<file path="config.mk">
export PLATFORM = asap7
export DESIGN_NAME = hdl_1_dataflow
export DESIGN_NICKNAME = d
export VERILOG_FILES = /design/src/rtl/hdl_1_dataflow.sv
export SDC_FILE = /design/constraint.sdc
export NUM_CORES = 1
export LEC_CHECK = 0
export ABC_AREA = 1
export BUFFER_PORTS_ARGS = -buffer_cell BUFx2_ASAP7_75t_R
export CELL_PAD_IN_SITES_DETAIL_PLACEMENT = 1
export CELL_PAD_IN_SITES_GLOBAL_PLACEMENT = 1
export CORE_ASPECT_RATIO = 0.5
export CORE_MARGIN = 1
export CORE_UTILIZATION = 40
export CORNER = BC
export DETAILED_ROUTE_END_ITERATION = 10
export PLACE_DENSITY = 0.7
export SLEW_MARGIN = 20
export SYNTH_ARGS = -nofsm -noshare
export SYNTH_HDL_FRONTEND = slang
export SYNTH_SLANG_ARGS = --single-unit
</file>
<file path="constraint.sdc">
# times in ps, capacitances in fF
create_clock -name clk -period 170 [get_ports clk]
set_input_delay 17 -clock clk [delete_from_list [all_inputs] [get_ports clk]]
set_output_delay 17 -clock clk [all_outputs]
set_load 1 [all_outputs]
</file>
<file path="src/rtl/hdl_1_dataflow.sv">
// hdl_1_dataflow
//   Combinational 4-input function E = F(A,B,C,D) plus a registered observation
//   path that samples E and its input index when en is high.
//
//   Ports (declaration order is fixed: E, A, B, C, D come first for positional use)
//     E          out 1  F(A,B,C,D) = B'C' + AB' + AD' + AC, zero latency
//     A,B,C,D    in  1  function variables, A is index MSB, D is index LSB
//     clk        in  1  rising-edge clock
//     rst        in  1  synchronous active-high reset, overrides en
//     en         in  1  sample enable for the registered path
//     e_q        out 1  registered E
//     idx_q      out 4  registered index {A,B,C,D}
//     ones_cnt   out 5  enabled samples with E=1, saturates at 31
//     sweep_done out 1  set once every index 0..15 has been sampled since reset
//     mismatch   out 1  sticky disagreement between E and a reference table
//
//   Configuration macro: HDL_1_SELFCHECK_EN
//     Defined   - E is compared against a constant truth table on each enabled
//                 edge; any disagreement sets mismatch until reset.
//     Undefined - no table is built and mismatch is tied low.

module hdl_1_dataflow (
  output logic       E,
  input  logic       A,
  input  logic       B,
  input  logic       C,
  input  logic       D,
  input  logic       clk,
  input  logic       rst,
  input  logic       en,
  output logic       e_q,
  output logic [3:0] idx_q,
  output logic [4:0] ones_cnt,
  output logic       sweep_done,
  output logic       mismatch
);

  localparam logic [4:0]  CntMax  = 5'd31;
  localparam logic [15:0] MaskAll = 16'hFFFF;

  logic [3:0]  idx;
  logic [15:0] idx_onehot;

  logic        e_d;
  logic [3:0]  idx_d;
  logic [4:0]  ones_cnt_q, ones_cnt_d;
  logic [15:0] mask_q, mask_d;
  logic        sweep_done_q, sweep_done_d;

  // Function output: pure dataflow, untouched by reset.
  assign E   = (~B & ~C) | (A & ~B) | (A & ~D) | (A & C);
  assign idx = {A, B, C, D};

  always_comb begin
    idx_onehot      = '0;
    idx_onehot[idx] = 1'b1;
  end

  // Next-state for the registered path; everything holds while en is low.
  always_comb begin
    e_d          = e_q;
    idx_d        = idx_q;
    ones_cnt_d   = ones_cnt_q;
    mask_d       = mask_q;
    sweep_done_d = sweep_done_q;
    if (en) begin
      e_d    = E;
      idx_d  = idx;
      mask_d = mask_q | idx_onehot;
      if (E && (ones_cnt_q != CntMax)) begin
        ones_cnt_d = ones_cnt_q + 5'd1;
      end
      // Set on the same edge the mask fills, then held until reset.
      sweep_done_d = sweep_done_q | (mask_d == MaskAll);
    end
  end

  always_ff @(posedge clk) begin
    if (rst) begin
      e_q          <= 1'b0;
      idx_q        <= 4'd0;
      ones_cnt_q   <= 5'd0;
      mask_q       <= 16'd0;
      sweep_done_q <= 1'b0;
    end else begin
      e_q          <= e_d;
      idx_q        <= idx_d;
      ones_cnt_q   <= ones_cnt_d;
      mask_q       <= mask_d;
      sweep_done_q <= sweep_done_d;
    end
  end

  assign ones_cnt   = ones_cnt_q;
  assign sweep_done = sweep_done_q;

`ifdef HDL_1_SELFCHECK_EN
  // Reference truth table, bit n is F for index n.
  localparam logic [15:0] RefTable = 16'hDF03;

  logic mismatch_q, mismatch_d;

  always_comb begin
    mismatch_d = mismatch_q;
    if (en && (RefTable[idx] != E)) begin
      mismatch_d = 1'b1;
    end
  end

  always_ff @(posedge clk) begin
    if (rst) begin
      mismatch_q <= 1'b0;
    end else begin
      mismatch_q <= mismatch_d;
    end
  end

  assign mismatch = mismatch_q;
`else
  assign mismatch = 1'b0;
`endif

endmodule

</file>
# [Word-level counts from Yosys, hierarchy flattened]
# Cells that the tools add are included.
[word_totals] regBits=27 in_bits=7 output_inout_bits=13 wordCells=27
[classes] add_sub_neg=1 order_cmp=2 eq_ne=2 mux=2 bitwise_logic=12 reduce_logical=3
[ops] op="$eq A16 B16 Y1 const B" count=1
[ops] op="$or A16 B16 Y16" count=1
[ops] op="$add A5 B1 Y5 const B" count=1
[ops] op="$lt A4 B5 Y1 const B" count=1
[ops] op="$ne A5 B5 Y1 const B" count=1
[ops] op="$and A1 B1 Y1" count=4
[ops] op="$demux W1 S4" count=1
[ops] op="$ge A4 B1 Y1 const B" count=1
[ops] op="$or A1 B1 Y1" count=4
[ops] op="$not A1 Y1" count=3
[ops] op="$logic_and A1 B1 Y1" count=2
[ops] op="$reduce_and A2 Y1" count=1
[ops] op="$mux W1" count=1

# [Depth between registers and ports, before layout]
# Gate-level depths: netlist of run 1.
[logic_depth] depth_word=7 ltp_mapped=9 ltp_nobuf=8

# [Worst setup path before layout of run 1]
# Ideal clock, no wire load.
[synth_timing] kind="input-to-reg" startpoint="input port D" endpoint="register ones_cnt_q[2] (netlist: ones_cnt[2])" setup_time_ps=15.0 t_arrival_ps=133.1 slack_ps=21.9 path_stages=8 path_buffers=1 cell_sequence="BUFx6f > INVx5 > NOR2x2 > OAI21x1 > NAND2x2 > AOI21x1 > AND2x2 > OA21x2"
[synth_via] elab_chain_len=6
[synth_rtl] element="from (decl)" line_no="27" rtl="input logic D,"
[synth_rtl] element="$not A1 Y1" line_no="51" rtl="assign E = (~B & ~C) | (A & ~B) | (A & ~D) | (A & C);"
[synth_rtl] element="$and A1 B1 Y1" line_no="51"
[synth_rtl] element="$or A1 B1 Y1 (2 in a row)" line_no="51"
[synth_rtl] element="via E" line_no="23" rtl="output logic E,"
[synth_rtl] element="$logic_and A1 B1 Y1" line_no="70" rtl="if (E && (ones_cnt_q != CntMax)) begin"
[synth_rtl] element="$reduce_and A2 Y1 (no source line)"
[synth_rtl] element="to (signal assigned)" line_no="88" rtl="ones_cnt_q <= ones_cnt_d;"
[synth_rtl] element="to (decl)" line_no="46" rtl="logic [4:0] ones_cnt_q, ones_cnt_d;"
# The timed path passes the listed nets, and every way through them passes these cells.
# A chain may end at the register's enable or synchronous reset.

# [Worst setup path in the final report of run 1]
[layout_timing] startpoint="register ones_cnt_q[0] (netlist: ones_cnt[0])" endpoint="register ones_cnt_q[3] (netlist: ones_cnt[3])"
[layout_via] elab_chain_len=3
[layout_rtl] element="parallel branches: the longest is 3 deep, another holds $add A5 B1 Y5"
# Several ways; the timed one is not identified.

==> results of run 1 <==
## placed cells by master, fill, tap and decap left out
cell      instances
TIELOx1           1
AO21x1            4
AND2x2            4
BUFx12            1
AND3x1            2
INVx1            42
BUFx3             5
OA211x2          16
XOR2x2            2
INVx3             1
NAND2x1          11
INVx5             1
AOI211x1          1
BUFx2            24
NOR2x2            1
NOR3x1            1
OAI21x1           6
NAND2x2           2
DFFHQNx1         27
OA21x2           11
NAND3x1           1
NOR2x1           13
AOI21x1          13
## worst reg2reg max path, stage delays in order, from the launching register on
cell and delay (ps):
DFFHQNx1 50, NOR2x1 21, AND3x1 19, AOI21x1 26, AND2x2 20, OA21x2 15
## state kept, by name, summed over array words and instances, names as in the netlist
| register | count |
|---|---|
| ones_cnt | 5 |
| e_q | 1 |
| mask_q | 16 |
| idx_q | 4 |
| sweep_done | 1 |
## metrics by stage
stage,cells,instance area [um^2]
floorplan,168,20.1
global placement,219,22.2
detailed placement,219,22.2
CTS,226,22.8
global route,226,22.8
finish,226,22.8
## kinds of logic (layout without fill, tap and decap cells)
logic type                Yosys count  count (layout)  share of synthesized area (%)
AOI/OAI and AO/OA                  51              51                           28.5
xor gates and xnor gates            2               2                           1.60
other                               1               1                          0.218
DFF                                27              27                           39.2
buffers and inverters              52              74                           13.6
and+or+nand+nor                    35              35                           16.8
## where the power goes
group          internal (mW)  total (mW)  switching [mW]
registers              0.246       0.249         0.00294
logic                 0.0277      0.0700          0.0424
clock network         0.0645       0.141          0.0770
## per-layer routing
layer  vias up  share of wire (%)  track usage, %
M6           0                  0               0
M2         753                 45            12.5
M1         565                  -               -
M3          39                 47            11.2
M5           0                3.3            1.63
M7           -                  0               0
M4          15                4.9            2.05
## what timing repair did
item / 4_1_cts / 5_1_grt
hold buffers: 3 / 0
endpoints found under the hold margin: 5 / 0
gates resized for setup: 0 / 0
setup buffers: 0 / 0
## path summary, 6_finish.rpt
path,startpoint,end,slack (ps)
min reg2reg,sweep_done,sweep_done,38
max reg2reg,ones_cnt[0],ones_cnt[3],15
min,C,idx_q[1],2
max,ones_cnt[0],ones_cnt[3],15
## layout make-up
| type | instances | area, um^2 | share of cell area, % |
|---|---|---|---|
| inverter | 44 | 2.01 | 8.81 |
| timing repair buffer | 26 | 1.97 | 8.62 |
| multi-input combinational | 88 | 9.43 | 41.3 |
| tie | 1 | 0.0437 | 0.192 |
| clock buffer | 4 | 0.452 | 1.98 |
| sequential | 27 | 7.87 | 34.5 |
| tap | 36 | 1.05 | 4.60 |
==> results.py, run 1 <==
metrics = {
    "timing": {
        "final.setup.tns_ps": 0,
        "post-route-min-period_ps": 155,
        "hold_viol_final": 0,
        "fin_crit_sh_pct": 90.9,
        "setup_viol": 0,
        "fin_skew_ps": 1.63,
        "maxSlewViolCount": 0,
        "fmax_mhz": 6470,
        "hold_ws_ps": 1.53,
        "rsz0062_at_grt": "no",
        "tightest_slew_ps": 97.3,
        "worst_slack_ps": 15.5,
        "maxSlewHeadroom_pct": 69.6,
    },
    "drt": {
        "drtAntennaViolNets": 0,
        "routed_wl_um": 369,
        "drc_errors": 0,
        "drtIter0Drc": 28,
        "first_pass_iters": 2,
        "wl_m3_um": 172,
        "via_count": 1372,
        "vias_per_cell": 6.07,
        "route.m4.wl_um": 18,
        "wl_m2_um": 165,
        "wire_per_inst_um": 1.63,
    },
    "clock_tree": {
        "clock_latency_ps": 38,
        "root_buffer": "BUFx2",
        "cts_buffer_depth": 2,
        "cts_tree": "done",
        "h-tree-depth": 1,
        "clk_pin_slew_worst_paths_ps": 36,
        "cts_sinks": 27,
        "cts_buffers": 3,
    },
    "power": {
        "p_leak_nw": 13.9,
        "power.density_mw_per_mm2": 20200,
        "finalPower_uw": 460,
        "vdd_drop_max_uv": 5790,
    },
    "floorplan": {
        "rows": 18,
        "core_area_um2": 48.6,
        "dieArea_um2": 84.3,
        "initial_core_util_pct": 41.4,
        "fp.dieW_um": 12.0,
        "io_pins": 20,
        "dieHeight_um": 7.01,
    },
    "yosys": {
        "yosysMostFrequentCell": "INVx1",
        "syn_nets": 175,
        "ys_types": 22,
        "synth_commonest_cells": "INVx1 (42), DFFHQNx1 (27), OA211x2 (16), AOI21x1 (13), NOR2x1 (13)",
        "yosysTopAreaCell": "DFFHQNx1",
        "synth_ff_type": "DFFHQNx1",
        "ys_seq_area_share_pct": 39.2,
        "syn_area_per_cell_um2": 0.120,
        "yosys_warnings": 1,
        "yosys_register_bits": 27,
        "synthCells": 168,
        "synth_top_area_share_pct": 39.2,
        "synthArstFlopShare_pct": 0,
        "yosys-top-cells-area": "DFFHQNx1 (39%), OA211x2 (9.3%), INVx1 (9.1%), AOI21x1 (7.5%), NOR2x1 (5.7%)",
        "syn_area_um2": 20.1,
    },
    "worst_setup_path": {
        "cp_slowest_cell": "DFFHQNx1",
        "worstSetupStartpointType": "flop",
        "crit_arrival_ps": 189,
        "path_depth": 5,
        "path_buf_inv": 0,
        "ff2ff_path_depth": 5,
        "path_class": "reg2reg",
        "crit_fanout": 7,
        "crit_path_max_incr_delay_ps": 50,
        "critPathRequiredTime_ps": 205,
        "crit_family": "simple AND/OR/NAND/NOR gates",
        "path_cells": "NOR2x1 -> AND3x1 -> AOI21x1 -> AND2x2 -> OA21x2",
        "cp-end-kind": "flop",
    },
    "cells_and_area": {
        "nets": 198,
        "area_delta_synth_final_pct": 13.6,
        "nFillCells": 350,
        "diodes": 0,
        "final_core_util_pct": 47.0,
        "drive_above_1_share_pct": 35.8,
    },
    "placed_design": {
        "place_ws_ps": 7.16,
        "port_buffers": 18,
        "dp.final_hpwl_um": 275,
        "gp_congestion": 0.504,
    },
    "global_routing": {
        "grt_pass1_wl_um": 608,
        "grt_pass1_vias": 1320,
        "grtUsageTotal_pct": 5.61,
        "grt_max_degree": 23,
        "grt_remaining_overflow": 0,
    },
    "job": {
        "cap_violations": 0,
    },
    "worst_hold_path": {
        "hold_depth": 2,
        "hp-class": "in2reg",
    },
    "outcome": {
        "outcome": "completed",
    },
}
Note: power is estimated with default switching activity, not from simulation.
==> inputs of run 2 (changes only) <==
- CTS_BUF_LIST: unset -> BUFx4_ASAP7_75t_R BUFx8_ASAP7_75t_R
==> run 2 against run 1 <==
Power decreased by 4.4%. Worst setup slack improved by 1.6 ps. Via count decreased by 1.5%.
==> results.py, run 2 (synthesis results as in run 1) <==
metrics = {
    "cells_and_area": {
        "largest_reg_flops": 16,
        "nets": 199,
        "final_core_util_pct": 47.0,
        "diodes": 0,
        "nFillCells": 352,
        "area_delta_synth_final_pct": 13.6,
        "stdcell_count": 227,
        "final_cell_area_um2": 22.8,
        "final_cell_mix": "INVx1 (42), DFFHQNx1 (27), BUFx2 (22)",
        "final_common_cell": "INVx1",
        "drive_above_1_share_pct": 36.1,
        "registers.top_by_ff_count": "mask_q",
    },
    "floorplan": {
        "dieHeight_um": 7.01,
        "dieArea_um2": 84.3,
        "initial_core_util_pct": 41.4,
        "fp.dieW_um": 12.0,
        "io_pins": 20,
        "core_area_um2": 48.6,
        "rows": 18,
    },
    "timing": {
        "final.setup.tns_ps": 0,
        "rsz0062_at_grt": "no",
        "fmax_mhz": 6540,
        "fin_skew_ps": 1.04,
        "maxSlewHeadroom_pct": 70.4,
        "fin_crit_sh_pct": 90.0,
        "maxSlewViolCount": 0,
        "tightest_slew_ps": 94.6,
        "setup_viol": 0,
        "hold_ws_ps": 1.17,
        "post-route-min-period_ps": 153,
        "hold_viol_final": 0,
    },
    "global_routing": {
        "grt_pass1_vias": 1315,
        "grt_max_degree": 23,
        "grtUsageTotal_pct": 5.63,
        "grt_remaining_overflow": 0,
        "grt_pass1_wl_um": 610,
    },
    "drt": {
        "drtIter0Drc": 33,
        "wire_per_inst_um": 1.61,
        "wl_m2_um": 159,
        "wl_m3_um": 171,
        "first_pass_iters": 4,
        "drtAntennaViolNets": 0,
        "via_count": 1352,
        "drc_errors": 0,
        "vias_per_cell": 5.96,
        "routed_wl_um": 365,
        "route.m4.wl_um": 22,
    },
    "worst_setup_path": {
        "critPathRequiredTime_ps": 207,
        "rrSetupSlack_ps": 17,
        "cp_slowest_cell": "DFFHQNx1",
        "crit_path_max_incr_delay_ps": 47,
        "crit_fanout": 7,
        "worstSetupStartpointType": "flop",
        "crit-reg2reg-launch": "ones_cnt[0]",
        "path_buf_inv": 0,
        "path_class": "reg2reg",
        "regToRegEndpoint": "ones_cnt[3]",
        "ff2ff_path_depth": 5,
        "path_cells": "NOR2x1 -> AND3x1 -> AOI21x1 -> AND2x2 -> OA21x2",
        "crit_family": "simple AND/OR/NAND/NOR gates",
        "path_depth": 5,
        "cp-end-kind": "flop",
        "crit_arrival_ps": 190,
    },
    "power": {
        "vdd_drop_max_uv": 5090,
        "p_leak_nw": 13.9,
        "power.density_mw_per_mm2": 19300,
    },
    "clock_tree": {
        "clock_latency_ps": 41,
        "root_buffer": "BUFx4",
        "h-tree-depth": 1,
        "cts_buffer_depth": 2,
        "cts_tree": "done",
        "cts_buffers": 3,
        "cts_resized": 0,
        "clk_pin_slew_worst_paths_ps": 22,
        "cts_sinks": 27,
    },
    "placed_design": {
        "gp_congestion": 0.504,
        "dp_cells": 219,
        "port_buffers": 18,
        "place_area_um2": 22.2,
        "dp.final_hpwl_um": 275,
    },
    "job": {
        "cap_violations": 0,
    },
    "worst_hold_path": {
        "whs_endpoint": "idx_q[0]",
        "hp-class": "in2reg",
        "hold_depth": 2,
        "hold_start": "D",
    },
    "outcome": {
        "outcome": "completed",
    },
}
run 2: metal layers:
layer  share of wire (%)  GRT usage (%)
M4                   6.0           2.05
M5                   3.6           1.78
M2                    44           12.5
M6                     0              0
M3                    47           11.1
M7                     0              0
run 2: area by class of cell:
class / count / area [um^2] / share of cell area (%)
Multi-Input combinational cell: 88 / 9.43 / 41.3
Sequential cell: 27 / 7.87 / 34.5
Timing Repair Buffer: 27 / 2.04 / 8.95
Inverter: 44 / 2.01 / 8.82
Tap cell: 36 / 1.05 / 4.60
Clock buffer: 3 / 0.306 / 1.34
Clock inverter: 1 / 0.0583 / 0.256
Tie cell: 1 / 0.0437 / 0.192
run 2: through the flow:
stage	setup slack [ps]	power, mW
CTS	17.3	0.442
detailed placement	7.16	0.327
global placement	11.2	0.326
global route	11.7	0.451
finish	17.0	0.440
floorplan	21.9	0.312
run 2: repair_timing:
item / in CTS / in global routing
hold endpoints to repair: 5 / 1
setup buffers: 0 / 0
hold buffers: 3 / 1
run 2: how the worst max path moves through the flow:
stage,start,to
4_1_cts,ones_cnt[0],ones_cnt[3]
3_3_place_gp,D,ones_cnt[2]
3_5_place_dp,D,ones_cnt[3]
5_1_grt,ones_cnt[0],ones_cnt[3]
2_1_floorplan,D,ones_cnt[2]
6_report,ones_cnt[0],ones_cnt[3]
run 2: where the power goes:
group | leakage [nW] | switching (mW) | internal, mW
sequential | 4.42 | 0.00294 | 0.245
combinational | 9.17 | 0.0423 | 0.0280
clock | 0.261 | 0.0768 | 0.0449
total | 13.9 | 0.122 | 0.318
==> inputs of run 3 (changes only) <==
- CORE_UTILIZATION: 40 -> 44
- PLACE_DENSITY: 0.7 -> 0.76
==> run 3 against run 2 <==
Final area rose by 0.70%. Cell count did not move. Non-clock buffer count rose by 2. Sequential cell count did not move. Sequential power barely moved. First-iteration DRC count fell by 33%. Register-to-register slack barely moved. Clock power rose by 6%. Clock skew rose by 1.2 ps. Critical path type unchanged. Critical endpoint is now ones_cnt[1].
==> results.py, run 3 (synthesis results as in run 1) <==
metrics = {
    "power": {
        "finalPower_uw": 449,
        "vdd_drop_max_uv": 6590,
        "power.density_mw_per_mm2": 19600,
        "p_leak_nw": 14.1,
    },
    "worst_setup_path": {
        "crit_family": "flip-flops",
        "regToRegEndpoint": "ones_cnt[1]",
        "crit_fanout": 5,
        "cp-end-kind": "flop",
        "rrSetupSlack_ps": 17,
        "path_cells": "NOR2x1 -> AND3x1 -> AOI21x1 -> BUFx3 -> AOI21x1 -> AOI211x1",
        "cp_slowest_cell": "DFFHQNx1",
        "path_depth": 6,
        "ff2ff_path_depth": 6,
        "crit-reg2reg-launch": "ones_cnt[0]",
        "path_class": "reg2reg",
        "crit_path_max_incr_delay_ps": 47,
        "path_buf_inv": 1,
        "worstSetupStartpointType": "flop",
        "critPathRequiredTime_ps": 203,
        "crit_arrival_ps": 186,
        "cpMostUsedCell": "AOI21x1",
    },
    "global_routing": {
        "grt-busiest-layer": "M2",
        "grt_util_m2_pct": 14.2,
        "grt_pass1_wl_um": 625,
        "grt_max_degree": 15,
        "grtUsagem3_pct": 12.4,
        "grt_remaining_overflow": 0,
        "grt_pass1_vias": 1436,
        "m4_usage_pct": 2.80,
        "grtUsageTotal_pct": 6.29,
    },
    "cells_and_area": {
        "final_cell_mix": "INVx1 (42), DFFHQNx1 (27), BUFx2 (22)",
        "final_common_cell": "INVx1",
        "diodes": 0,
        "registers.top_by_ff_count": "mask_q",
        "nFillCells": 338,
        "register_area_um2": 7.87,
        "largest_reg_flops": 16,
        "nets": 201,
        "area_delta_synth_final_pct": 14.4,
        "multiInputGateArea_um2": 9.43,
        "drive_above_1_share_pct": 36.8,
    },
    "timing": {
        "tightest_slew_ps": 41.4,
        "fin_crit_sh_pct": 90.1,
        "worst_slack_ps": 16.8,
        "post-route-min-period_ps": 153,
        "hold_ws_ps": 0.503,
        "hold_viol_final": 0,
        "maxSlewHeadroom_pct": 87.1,
        "setup_viol": 0,
        "maxSlewViolCount": 0,
        "final.setup.tns_ps": 0,
        "rsz0062_at_grt": "no",
        "fin_skew_ps": 2.20,
        "fmax_mhz": 6530,
    },
    "floorplan": {
        "rows": 17,
        "io_pins": 20,
        "fp.dieW_um": 11.6,
        "dieArea_um2": 78.3,
        "initial_core_util_pct": 46.1,
        "dieHeight_um": 6.78,
        "core_area_um2": 43.6,
    },
    "outcome": {
        "outcome": "completed",
    },
    "placed_design": {
        "gp_congestion": 0.520,
        "port_buffers": 18,
        "dp.final_hpwl_um": 284,
        "place_ws_ps": 10.6,
    },
    "drt": {
        "via_count": 1382,
        "routed_wl_um": 371,
        "wire_per_inst_um": 1.63,
        "first_pass_iters": 2,
        "drtIter0Drc": 22,
        "drtAntennaViolNets": 0,
        "vias_per_cell": 6.09,
        "drc_errors": 0,
    },
    "clock_tree": {
        "cts_sinks": 27,
        "cts_tree": "done",
        "clk_pin_slew_worst_paths_ps": 20,
        "cts_buffers": 3,
        "h-tree-depth": 1,
        "clock_latency_ps": 41,
        "cts_setup_buffers": 0,
        "cts_buffer_depth": 2,
        "root_buffer": "BUFx4",
    },
    "worst_hold_path": {
        "hp-class": "in2reg",
        "hold_depth": 2,
        "whs_endpoint": "idx_q[1]",
        "hold_start": "C",
    },
    "job": {
        "cap_violations": 0,
    },
}
## run 3: changes by cell type in the layout (fill, tap and decap cells not counted)
cell,change
INVx2,-1
BUFx4,+1
BUFx3,+2
## run 3: worst max path at each step
stage                 from     endpoint  slack [ps]
6_report       ones_cnt[0]  ones_cnt[1]          17
5_1_grt        ones_cnt[0]  ones_cnt[1]           9
4_1_cts        ones_cnt[0]  ones_cnt[1]          17
3_5_place_dp             D  ones_cnt[1]          11
3_3_place_gp             D  ones_cnt[1]          13
2_1_floorplan            D  ones_cnt[2]          22
## run 3: worst register-to-register path: cells and delay by family (launching register included)
kind / cells / stage delay (ps)
buffers and inverters: 1 / 21
AOI/OAI and AO/OA: 3 / 39
and+or+nand+nor: 2 / 39
DFF: 1 / 47
## run 3: stage by stage
| stage | instance area (um^2) | util (%) | std cells |
|---|---|---|---|
| 6_report | 23.0 | 52.7 | 227 |
| 5_1_grt | 23.0 | 52.7 | 227 |
| 4_1_cts | 23.0 | 52.7 | 227 |
| 3_5_place_dp | 22.3 | 51.1 | 219 |
| 3_3_place_gp | 22.3 | 51.1 | 219 |
| 2_1_floorplan | 20.1 | - | 168 |
## run 3: timing repair
action / in CTS / in global routing
hold buffers: 4 / 0
endpoints found under the hold margin: 6 / 0
resized for setup: 0 / 0
## run 3: area by class of cell
cell class	instances	area share, %
flip-flops and latches	27	34.3
tie cells	1	0.190
inverters	44	8.76
repair buffers	29	9.64
multi-input cells	88	41.1
clock buffers	4	1.78
well taps	34	4.31
## run 3: report_power, final
part | switching, mW | leakage (nW) | internal (mW)
clock | 0.0720 | 0.304 | 0.0567
combinational | 0.0432 | 9.33 | 0.0291
sequential | 0.00304 | 4.42 | 0.245
## run 3: layer usage
metal  vias up  wire length (um)
M2         745               172
M6           0                 0
M1         571                 -
M4          12                28
M7           -                 0
M5           0                10
M3          54               160
